--- config.mk ---
export PLATFORM = asap7
export DESIGN_NAME = cwp_ctrl
export DESIGN_NICKNAME = d
export VERILOG_FILES = /design/src/rtl/sparc_win_pkg.sv /design/src/rtl/cwp_ctrl_wim_check.sv /design/src/rtl/cwp_ctrl.sv
export SDC_FILE = /design/constraint.sdc
export NUM_CORES = 1
export LEC_CHECK = 0
export ABC_AREA = 1
export BUFFER_PORTS_ARGS = -buffer_cell BUFx2_ASAP7_75t_R
export CORE_MARGIN = 1.2
export CORE_UTILIZATION = 25
export CORNER = BC
export DETAILED_ROUTE_END_ITERATION = 7
export GPL_TIMING_DRIVEN = 0
export HOLD_SLACK_MARGIN = 15.0
export MAX_ROUTING_LAYER = M5
export PLACE_DENSITY_LB_ADDON = 0.25
export SYNTH_ARGS = -nofsm -noshare
export SYNTH_HDL_FRONTEND = slang
export SYNTH_SLANG_ARGS = --single-unit
--- constraint.sdc ---
# times in ps, capacitances in fF
create_clock -name clk -period 210 [get_ports clk]
set_input_delay 42 -clock clk [delete_from_list [all_inputs] [get_ports clk]]
set_output_delay 42 -clock clk [all_outputs]
set_load 2 [all_outputs]
--- src/rtl/sparc_win_pkg.sv ---
// Shared definitions for the SPARC register-window pointer control:
// window count, operation codes, trap causes and controller FSM states.
package sparc_win_pkg;

    localparam int unsigned NWIN = 4;

    typedef enum logic [2:0] {
        OP_SAVE       = 3'd0,
        OP_RESTORE    = 3'd1,
        OP_TRAP_ENTER = 3'd2,
        OP_RETT       = 3'd3,
        OP_WRCWP      = 3'd4,
        OP_WRWIM      = 3'd5
    } op_e;

    typedef enum logic [1:0] {
        TT_NONE = 2'b00,
        TT_OVF  = 2'b01,
        TT_UNF  = 2'b10
    } trap_e;

    typedef enum logic {
        ST_IDLE = 1'b0,
        ST_TRAP = 1'b1
    } state_e;

    localparam logic DIR_DOWN = 1'b0;
    localparam logic DIR_UP   = 1'b1;

endpackage

--- src/rtl/cwp_ctrl_wim_check.sv ---
// Combinational window-target computation: neighbour window in the requested
// direction (mod NWIN) and whether the window invalid mask marks it.
module wim_check
    import sparc_win_pkg::*;
#(
    parameter int unsigned NWIN = 4
) (
    input  logic [1:0]      cwp_i,
    input  logic [NWIN-1:0] wim_i,
    input  logic            dir_i,
    output logic [1:0]      target_o,
    output logic            invalid_o
);

    always_comb begin
        target_o  = (dir_i == DIR_UP) ? (cwp_i + 2'd1) : (cwp_i - 2'd1);
        invalid_o = wim_i[target_o];
    end

endmodule

--- src/rtl/cwp_ctrl.sv ---
// Current-window-pointer / WIM controller with one-cycle window trap state.
// Optional saturating trap counters are enabled with CWP_TRAP_CNT_EN.
module cwp_ctrl
    import sparc_win_pkg::*;
#(
    parameter int unsigned NWIN = 4
) (
    input  logic            clk,
    input  logic            rst_n,
    input  logic            op_valid,
    input  logic [2:0]      op,
    input  logic [3:0]      wdata,
    output logic            op_ready,
    output logic [1:0]      cwp,
    output logic [NWIN-1:0] wim,
    output logic            win_trap,
`ifdef CWP_TRAP_CNT_EN
    output logic [1:0]      trap_type,
    output logic [7:0]      ovf_cnt,
    output logic [7:0]      unf_cnt
`else
    output logic [1:0]      trap_type
`endif
);

    state_e          state_q, state_d;
    logic [1:0]      cwp_q, cwp_d;
    logic [NWIN-1:0] wim_q, wim_d;
    trap_e           cause_q, cause_d;

    logic            dir;
    logic [1:0]      tgt;
    logic            tgt_invalid;

    assign dir = ((op == OP_RESTORE) || (op == OP_RETT)) ? DIR_UP : DIR_DOWN;

    wim_check #(
        .NWIN (NWIN)
    ) u_wim_check (
        .cwp_i     (cwp_q),
        .wim_i     (wim_q),
        .dir_i     (dir),
        .target_o  (tgt),
        .invalid_o (tgt_invalid)
    );

    always_comb begin
        state_d = state_q;
        cwp_d   = cwp_q;
        wim_d   = wim_q;
        cause_d = cause_q;
        case (state_q)
            ST_TRAP: state_d = ST_IDLE;
            default: begin
                if (op_valid) begin
                    case (op)
                        OP_SAVE, OP_RESTORE, OP_RETT: begin
                            if (tgt_invalid) begin
                                state_d = ST_TRAP;
                                cause_d = (op == OP_SAVE) ? TT_OVF : TT_UNF;
                            end else begin
                                cwp_d = tgt;
                            end
                        end
                        OP_TRAP_ENTER: cwp_d = tgt;
                        OP_WRCWP:      cwp_d = wdata[1:0];
                        OP_WRWIM:      wim_d = wdata;
                        default: ;
                    endcase
                end
            end
        endcase
    end

    always_ff @(posedge clk or negedge rst_n) begin
        if (!rst_n) begin
            state_q <= ST_IDLE;
            cwp_q   <= '0;
            wim_q   <= '0;
            cause_q <= TT_NONE;
        end else begin
            state_q <= state_d;
            cwp_q   <= cwp_d;
            wim_q   <= wim_d;
            cause_q <= cause_d;
        end
    end

    assign op_ready  = (state_q == ST_IDLE);
    assign win_trap  = (state_q == ST_TRAP);
    assign trap_type = win_trap ? cause_q : TT_NONE;
    assign cwp       = cwp_q;
    assign wim       = wim_q;

`ifdef CWP_TRAP_CNT_EN
    logic       trap_enter;
    logic [7:0] ovf_cnt_q, unf_cnt_q;

    assign trap_enter = (state_q == ST_IDLE) && (state_d == ST_TRAP);

    always_ff @(posedge clk or negedge rst_n) begin
        if (!rst_n) begin
            ovf_cnt_q <= '0;
            unf_cnt_q <= '0;
        end else if (trap_enter) begin
            if ((cause_d == TT_OVF) && (ovf_cnt_q != '1)) ovf_cnt_q <= ovf_cnt_q + 8'd1;
            if ((cause_d == TT_UNF) && (unf_cnt_q != '1)) unf_cnt_q <= unf_cnt_q + 8'd1;
        end
    end

    assign ovf_cnt = ovf_cnt_q;
    assign unf_cnt = unf_cnt_q;
`endif

endmodule

## Word-level counts from Yosys, hierarchy flattened

Index checks and enable logic that the tools add are counted.

- Bitwise logic cells: 1
- Order comparisons: 1
- Reductions and logical operators: 7
- Add/subtract/negate cells: 2
- Eq/ne operators: 6
- Mux-type cells: 12

Operator list:

| kind | number |
|---|---|
| $mux 2 | 4 |
| $reduce_and 4->1 | 2 |
| $eq 3x2->1 const B | 2 |
| $eq 3x3->1 const B | 2 |
| $mux 1 | 6 |
| $pmux 2 s3 | 1 |
| $eq 3x1->1 const B | 1 |
| $logic_not 3->1 | 1 |
| $lt 2x3->1 const B | 1 |
| $reduce_and 3->1 | 1 |
| $reduce_bool 3->1 | 1 |
| $reduce_or 3->1 | 1 |
| $add 2x1->2 const B | 1 |
| $bmux 1 s2 | 1 |
| $ne 2x2->1 const B | 1 |
| $sub 2x1->2 const B | 1 |
| $logic_or 1x1->1 | 1 |
| $not 1->1 | 1 |

- Flip-flop bits (word level): 9
- Input bits: 10
- Logic and storage cells: 33
- Output and inout bits: 10

## Longest topological paths before layout

Gate-level depths: netlist of the first run.

- Depth after elaboration: 10
- Depth in mapped cells: 8
- Depth with buffers taken out: 8

## Cells and area by module

Synthesis of the first run repeated with hierarchy kept, for this count alone.

- Cell total of the unflattened synthesis: 86
- Area total of the unflattened synthesis: 10.716 µm²

Modules (own cells, without submodules):

| module | cells each | times used | seq. area each (µm²) | area an instance (µm²) |
|---|---|---|---|---|
| cwp_ctrl | 70 | 1 | 3.412 | 9.010 |
| wim_check | 16 | 1 | 0.000 | 1.706 |

## Worst setup path after synthesis of the first run

No wires, ideal clock.

- Kind: flip-flop to flip-flop
- Start point: register cwp_q[0], in the netlist cwp[0]
- End point: register cause_q[0]
- Stages on the path, launching flop included: 8
- Clock period less this slack: 168.4 ps
- Arrival: 153.4 ps
- Required time: 195.0 ps
- Setup slack: 41.6 ps
- Path through: DFFASRHQNx1 -> BUFx6f -> XNOR2x1 -> NAND2x1 -> AOI21x1 -> OAI21x1 -> OAI21x1 -> NAND2x2

- Longest elaborated chain between the ends: 5
- Elaborated cells between the ends (all ways): 6
- Classes of those cells: add/sub: 2; mux: 3; reduce/logical: 1

Ends and longest elaborated chain:

| item | RTL line | text |
|---|---|---|
| start: declaration | cwp_ctrl.sv:27 | `logic [1:0] cwp_q, cwp_d;` |
| start signal: assignment | cwp_ctrl.sv:83 | `cwp_q <= cwp_d;` |
| $sub 2x1->2 or $add 2x1->2 (tied branches) | cwp_ctrl_wim_check.sv:16 | `target_o = (dir_i == DIR_UP) ? (cwp_i + 2'd1) : (cwp_i - 2'd1);` |
| $mux 2 * | cwp_ctrl_wim_check.sv:16 |  |
| $bmux 1 s2 * | cwp_ctrl_wim_check.sv:17 | `invalid_o = wim_i[target_o];` |
| $mux 1 (not written as such) * | cwp_ctrl_wim_check.sv:17 |  |
| $reduce_and 4->1 (no source line) * | -- |  |
| end signal: assignment | cwp_ctrl.sv:85 | `cause_q <= cause_d;` |
| end: declaration | cwp_ctrl.sv:29 | `trap_e cause_q, cause_d;` |

Every way passes the cells marked *; elsewhere a longest branch is shown, timed or not. The select of a mux whose other input is x is not followed.
A chain may end at the register's enable or synchronous reset.

## Worst setup path after layout of the first run

- Start point: register cwp_q[0], in the netlist cwp[0]
- End point: register cause_q[1]

The elaborated chain is that of the path after synthesis.

==> impl_metrics.yaml, run 1 <==
critical_path:
  slowest_delay_ps: 43
  cpMaxStageDelayCell: "DFFASRHQNx1"
  endpoint_kind: "flip-flop"
  worstPathMaxFanout: 7
  crit_required_ps: 228
  crit_type: "flip-flop to flip-flop"
  ff2ff_path_depth: 7
  worst_setup_path_start_kind: "flip-flop"
  r2r_setup_slack_ps: 33
  rr_startpoint: "cwp[0]"
  crit_chain: "BUFx6f -> XOR2x2 -> NAND2x2 -> AOI21x1 -> OAI21x1 -> OAI21x1 -> NAND2x2"
  r2r-end: "cause_q[1]"
  worstPathArrival_ps: 195
global_routing:
  grt_pass1_vias: 757
  grt_max_degree: 10
  grt_pass1_wl_um: 324
  overflow: 0
  track_usage: 0.0432
logic_synthesis:
  synth_ff_type: "DFFASRHQNx1"
  postSynth.asyncResetShare: 1.00
  synth_top_area_cell: "DFFASRHQNx1"
  ys_seq_area_frac: 0.324
  synth_cell_types: 20
  yosys_warnings: 1
  synth-seq-cells: 9
  synth.avg_cell_area_um2: 0.121
  synth_area_leaders: "DFFASRHQNx1 (32%), NOR2x1 (12%), OAI21x1 (10%)"
  syn_inst: 87
  netlist_area_um2: 10.5
  synth_top_area_frac: 0.324
power_and_ir_drop:
  combPwrFrac: 0.600
  p_sw_frac: 0.461
  clkPwrFrac: 0.156
  p_int_mw: 0.264
  total_power_mw: 0.489
  cellPowerDensity_nw_per_um2: 34600
  peakVddDrop_mv: 6.68
  switchingPower_mw: 0.225
  p_seq_frac: 0.244
  p_leak_nw: 6.76
layout:
  fill_cells: 220
  nets: 130
  layout_common_cells: "BUFx2 (24), INVx1 (17), NOR2x1 (14)"
  area_growth_pct: 34.2
  final_area_um2: 14.1
  utilization: 0.354
  final_common_cell: "BUFx2"
  fin_cells: 165
  antennaDiodeCount: 0
  final_layout_size_suffix_gt1_frac: 0.311
clock_network:
  cts_setup_buffers: 0
  cts_max_level: 1
  clock-root-buffer: "BUFx2"
  path_clk_slew_ps: 16
  clockBufferDepth: 2
  cts_tree: "done"
  cts_buffers: 3
  clock_latency_ps: 30
  cts_sinks: 9
drt:
  wl_per_cell_um: 1.14
  remaining_drc_errors: 0
  via_per_inst: 4.53
  drt_iter0_markers: 2
  wl_um: 188
  firstDrtPassIters: 2
  dr_total_vias: 748
  drtAntennaViolNets: 0
sta:
  rsz0062_at_grt: "false"
  fin_crit_ps: 177
  finalMaxSlewViolations: 0
  setup_ws_ps: 32.8
  finalSetupViolations: 0
  worst_pin_slew_ps: 46.2
  period_share: 0.844
  max_freq_ghz: 5.64
  holdWs_ps: 20.9
  setup_tns_ps: 0
  timing.slew.headroom: 0.856
  fin_skew_ps: 2.77
  hold_violations: 0
placed_design:
  dp_hpwl_um: 164
  dp_cells: 160
  io_buffers: 19
  dpl-instance-area_um2: 13.6
  pre_cts_ws_ps: 27.8
  routabilityCongestion: 0.540
die:
  die_area_um2: 79.1
  die_h_um: 8.89
  start_util: 0.264
  core_area_um2: 39.9
  core.rowCount: 23
  fp.dieW_um: 8.89
  io_pins: 20
outcome:
  status: "finished, final reports clean"
hold_path:
  hp-class: "primary input to asynchronous set/reset pin"
flow_run:
  max-cap-violations: 0
==> cell usage after synthesis, types with 3 or more instances <==
| cell | instances |
|---|---|
| AND2x2 | 3 |
| AO21x1 | 6 |
| AOI21x1 | 4 |
| DFFASRHQNx1 | 9 |
| INVx1 | 17 |
| NAND2x1 | 8 |
| NAND2x2 | 3 |
| NAND3x1 | 4 |
| NOR2x1 | 14 |
| OAI21x1 | 9 |
==> critical path, delay by kind of cell (launching register included) <==
family	cells	cell delay (ps)
AOI/OAI and AO/OA	3	50
DFF	1	43
and+or+nand+nor	2	23
buffers and inverters	1	19
xor gates and xnor gates	1	27
==> routing by layer <==
metal	wire, um	track usage
M2	81	0.0725
M3	79	0.0587
M4	19	0.0226
M5	7	0.00930
M6	0	-
M7	0	-
==> flip-flops by register name, summed over array words and instances, names as in the netlist <==
register / count
win_trap: 1
cause_q: 2
cwp: 2
wim: 4
==> power by group through the flow <==
stage	sequential [mW]	clock, mW	combinational (mW)
3_5_place_dp	0.121	0	0.296
3_3_place_gp	0.121	0	0.294
6_report	0.120	0.0763	0.293
5_1_grt	0.122	0.0806	0.311
4_1_cts	0.120	0.0776	0.297
2_1_floorplan	0.120	0	0.248
==> final cells by class <==
cell class / instances / area [um2] / area share
multi-input combinational: 56 / 5.99 / 0.424
sequential: 9 / 3.41 / 0.241
timing repair buffer: 20 / 1.46 / 0.103
tap: 46 / 1.34 / 0.0948
inverter: 19 / 0.875 / 0.0619
clock buffer: 4 / 0.452 / 0.0320
tie: 9 / 0.394 / 0.0278
buffer: 2 / 0.219 / 0.0155
==> logic make-up after synthesis <==
family / synth area share
other cells: 0.00415
flops: 0.324
compound gates: 0.203
xor+xnor: 0.0318
simple gates: 0.333
buf+inv: 0.104
==> what timing repair did <==
item / 4_1_cts / 5_1_grt
setup endpoints to repair: 0 / 0
gates resized for setup: 0 / 0
hold endpoints to repair: 9 / 0
hold buffers: 1 / 0
==> worst max path at each step <==
stage | startpoint | slack, ps | to
final | cwp[0] | 33 | cause_q[1]
after global routing | cwp[0] | 26 | cause_q[0]
after CTS | cwp[0] | 32 | cause_q[0]
after detailed placement | op[0] | 28 | cause_q[1]
after global placement | op[0] | 29 | cause_q[0]
after floorplan | cwp[0] | 42 | cause_q[0]
(Power assumes the default switching activity.)
==> run 2, diff against run 1 <==
==> constraint.sdc (replaced) <==
# times in ps, capacitances in fF
create_clock -name clk -period 150 [get_ports clk]
set_input_delay 30 -clock clk [delete_from_list [all_inputs] [get_ports clk]]
set_output_delay 30 -clock clk [all_outputs]
set_load 2 [all_outputs]
==> impl_metrics.yaml, run 2 (synthesis results as in run 1) <==
clock_network:
  cts_max_level: 1
  clock_latency_ps: 28
  cts_buffers: 3
  path_clk_slew_ps: 13
  clockBufferDepth: 2
  cts_tree: "done"
  clock-root-buffer: "BUFx2"
  cts_sinks: 9
critical_path:
  endpoint_kind: "flip-flop"
  crit_type: "flip-flop to flip-flop"
  worstPathArrival_ps: 189
  crit_required_ps: 165
  worst_setup_path_start_kind: "flip-flop"
  worstPathMaxFanout: 7
drt:
  wl_per_cell_um: 1.10
  firstDrtPassIters: 3
  drt_iter0_markers: 9
  wl_m3_um: 89
  via_per_inst: 4.40
  wl_m4_um: 10
  wl_um: 194
  dr_total_vias: 779
  remaining_drc_errors: 0
  routedLengthm2_um: 87
  drtAntennaViolNets: 0
sta:
  worst_pin_slew_ps: 42.5
  holdWs_ps: 21.1
  finalSetupViolations: 6
  max_freq_ghz: 5.75
  fin_crit_ps: 174
  setup_ws_ps: -24.0
  fin_skew_ps: 1.32
  finalMaxSlewViolations: 0
  period_share: 1.16
  hold_violations: 0
  setup_tns_ps: -114
  rsz0062_at_grt: "true"
  timing.slew.headroom: 0.867
layout:
  final_area_um2: 15.3
  fill_cells: 231
  utilization: 0.384
  antennaDiodeCount: 0
  final_layout_size_suffix_gt1_frac: 0.405
  largest_reg_flops: 4
  area_growth_pct: 45.4
  layout_common_cells: "BUFx2 (27), INVx1 (16), NOR2x1 (11)"
  final_common_cell: "BUFx2"
  fin_cells: 177
  nets: 142
power_and_ir_drop:
  p_leak_nw: 7.88
  switchingPower_mw: 0.332
  cellPowerDensity_nw_per_um2: 46500
  combPwrFrac: 0.664
  p_sw_frac: 0.466
  p_seq_frac: 0.242
  clkPwrFrac: 0.095
  total_power_mw: 0.712
  peakVddDrop_mv: 8.75
  p_int_mw: 0.380
flow_run:
  max-cap-violations: 0
placed_design:
  io_buffers: 19
  pre_cts_ws_ps: -24.1
  dpl-instance-area_um2: 13.7
  dp_cells: 160
  dp_hpwl_um: 165
  routabilityCongestion: 0.525
global_routing:
  grt_max_degree: 10
  overflow: 0
  grt_pass1_wl_um: 340
  grt_pass1_vias: 784
  track_usage: 0.0439
die:
  fp.dieW_um: 8.89
  core_area_um2: 39.9
  start_util: 0.264
  die_area_um2: 79.1
  io_pins: 20
  core.rowCount: 23
  die_h_um: 8.89
outcome:
  status: "finished with violations"
  violations: "setup timing"
hold_path:
  hp-class: "primary input to asynchronous set/reset pin"
run 2: repair_timing:
item | CTS | global route
endpoints found under the hold margin | 12 | 1
setup buffers | 4 | 3
endpoints found under the setup margin | 10 | 12
pin swaps | 3 | 6
gates resized for setup | 2 | 7
hold buffers | 5 | 1
run 2: final cells by class:
| cell class | count | area, um2 | share of cell area |
|---|---|---|---|
| Multi-Input combinational cell | 56 | 6.23 | 0.406 |
| Sequential cell | 9 | 3.41 | 0.223 |
| Timing Repair Buffer | 32 | 2.46 | 0.161 |
| Tap cell | 46 | 1.34 | 0.0875 |
| Inverter | 19 | 0.904 | 0.0590 |
| Tie cell | 9 | 0.394 | 0.0257 |
| Clock buffer | 4 | 0.292 | 0.0190 |
| Buffer | 2 | 0.292 | 0.0190 |
run 2: final timing paths:
kind | slack [ps] | from | end | depth (start not counted)
worst max-delay path | -24 | cwp[0] | win_trap | 7
worst min-delay path | 21 | rst_n | wim[1] | 3
worst max register to register | -24 | cwp[0] | win_trap | 7
worst min register to register | 50 | cause_q[1] | cause_q[1] | 3
max in group asynchronous | 117 | rst_n | cause_q[1] | 3
min in group clk | 25 | wdata[3] | wim[3] | 3
run 2: critical path, cell delays in order (launching register included):
cell and delay (ps):
DFFASRHQNx1 42, BUFx6f 18, XOR2x2 32, NAND2x1 9, AOI21x1 11, OAI21x1 19
BUFx3 20, NOR2x1 8
run 2: power groups by stage:
stage	sequential [mW]	combinational [mW]	clock, mW
after floorplan	0.168	0.348	0
after global placement	0.170	0.412	0
after detailed placement	0.170	0.415	0
after CTS	0.169	0.444	0.0685
after global routing	0.175	0.499	0.0734
final	0.172	0.472	0.0673
run 2: metal layers:
layer | vias up | global-route usage | part of all wire
M7 | - | - | 0
M4 | 9 | 0.0173 | 0.052
M6 | 0 | - | 0
M5 | 0 | 0.00821 | 0.031
M3 | 22 | 0.0648 | 0.46
M2 | 407 | 0.0737 | 0.45
M1 | 341 | - | -
==> run 3, diff against run 2 <==
==> constraint.sdc (replaced) <==
# times in ps, capacitances in fF
create_clock -name clk -period 180 [get_ports clk]
set_input_delay 36 -clock clk [delete_from_list [all_inputs] [get_ports clk]]
set_output_delay 36 -clock clk [all_outputs]
set_load 2 [all_outputs]
==> impl_metrics.yaml, run 3 (synthesis results as in run 1) <==
clock_network:
  clockBufferDepth: 2
  cts_tree: "done"
  cts_resized: 0
  cts_sinks: 9
  clock_latency_ps: 30
  cts_max_level: 1
  path_clk_slew_ps: 16
  cts_buffers: 3
  clock-root-buffer: "BUFx2"
hold_path:
  hp-class: "primary input to flip-flop"
  hp-start: "wdata[0]"
  hold_path_end: "wim[0]"
  hold_depth: 2
drt:
  drt_iter0_markers: 2
  remaining_drc_errors: 0
  dr_total_vias: 754
  wl_per_cell_um: 1.12
  wl_m4_um: 19
  drtAntennaViolNets: 0
  routedLengthm2_um: 81
  firstDrtPassIters: 2
  via_per_inst: 4.46
  wl_um: 190
  wl_m3_um: 81
placed_design:
  dpl-instance-area_um2: 13.6
  io_buffers: 19
  dp_hpwl_um: 164
  routabilityCongestion: 0.540
die:
  io_pins: 20
  core.rowCount: 23
  start_util: 0.264
  core_area_um2: 39.9
  fp.dieW_um: 8.89
  die_area_um2: 79.1
  die_h_um: 8.89
sta:
  hold_violations: 0
  holdWs_ps: 19.0
  max_freq_ghz: 5.70
  fin_crit_ps: 175
  finalMaxSlewViolations: 0
  timing.slew.headroom: 0.859
  rsz0062_at_grt: "true"
  fin_skew_ps: 2.77
  period_share: 0.974
  worst_pin_slew_ps: 45.0
  finalSetupViolations: 0
global_routing:
  grt_max_degree: 10
  overflow: 0
  grt_pass1_wl_um: 330
  track_usage: 0.0437
  grt_pass1_vias: 773
layout:
  final_area_um2: 14.5
  antennaDiodeCount: 0
  utilization: 0.362
  area_growth_pct: 37.2
  largest_reg_flops: 4
  layout_common_cells: "BUFx2 (26), INVx1 (17), NOR2x1 (14)"
  final_common_cell: "BUFx2"
  final_layout_size_suffix_gt1_frac: 0.333
  nets: 134
critical_path:
  worstPathMaxFanout: 7
  worst_setup_path_start_kind: "flip-flop"
  crit_chain: "BUFx6f -> XOR2x2 -> NAND2x2 -> AOI21x1 -> OAI21x1 -> BUFx3 -> NOR2x1"
  crit_path_start: "cwp[0]"
  r2r_setup_slack_ps: 5
  r2r-end: "win_trap"
  ff2ff_path_depth: 7
  rr_startpoint: "cwp[0]"
  endpoint_kind: "flip-flop"
  crit_required_ps: 198
  cpMaxStageDelayCell: "DFFASRHQNx1"
  slowest_delay_ps: 43
  worstPathArrival_ps: 194
  crit_type: "flip-flop to flip-flop"
power_and_ir_drop:
  p_sw_frac: 0.457
  p_leak_nw: 7.04
  p_int_mw: 0.316
  combPwrFrac: 0.607
  total_power_mw: 0.581
  switchingPower_mw: 0.266
  clkPwrFrac: 0.153
  p_seq_frac: 0.240
  peakVddDrop_mv: 7.86
  cellPowerDensity_nw_per_um2: 40200
outcome:
  status: "finished, final reports clean"
flow_run:
  max-cap-violations: 0
## run 3: layout make-up
cell class / instances / area (um2)
fillers: 220 / 25.4
tie cells: 9 / 0.394
plain buffers: 2 / 0.219
clock buffers: 4 / 0.452
multi-input cells: 56 / 5.99
flip-flops and latches: 9 / 3.41
inverters: 19 / 0.875
well taps: 46 / 1.34
repair buffers: 24 / 1.78
## run 3: how the worst max path moves through the flow
stage | endpoint | slack, ps
finish | win_trap | 5
global route | win_trap | -2
CTS | cause_q[0] | 2
detailed placement | cause_q[1] | 3
global placement | cause_q[0] | 4
floorplan | cause_q[0] | 12
## run 3: what timing repair did
| action | CTS | global route |
|---|---|---|
| setup buffers | 0 | 2 |
| hold buffers | 3 | 0 |
| endpoints found under the hold margin | 9 | 0 |
| setup endpoints to repair | 0 | 2 |
## run 3: power groups by stage
stage	Clock [mW]	Combinational [mW]	Sequential [mW]
floorplan	0	0.290	0.140
global placement	0	0.343	0.141
detailed placement	0	0.345	0.141
CTS	0.0905	0.348	0.140
global route	0.0941	0.375	0.142
finish	0.0890	0.353	0.139
## run 3: per-stage QoR
step                      worst slack, ps  TNS (ps)  instances
final                                4.62         0        169
after detailed placement             3.49         0        160
after CTS                            2.29         0        167
after global routing                -1.92     -2.41        169
after floorplan                      11.6         0         95
after global placement               4.24         0        160
## run 3: critical path, delay by kind of cell, from the launching register on
kind	cells	cell delay, ps
flops	1	43
buf+inv	2	38
xor+xnor	1	33
compound gates	2	29
simple gates	2	17
## run 3: per-layer routing
metal  global-route usage  vias up  part of all wire
M2                 0.0725      382              0.43
M7                      -        -                 0
M1                      -      325                 -
M4                 0.0226        7              0.10
M3                 0.0603       40              0.43
M6                      -        0                 0
M5                0.00930        0             0.037
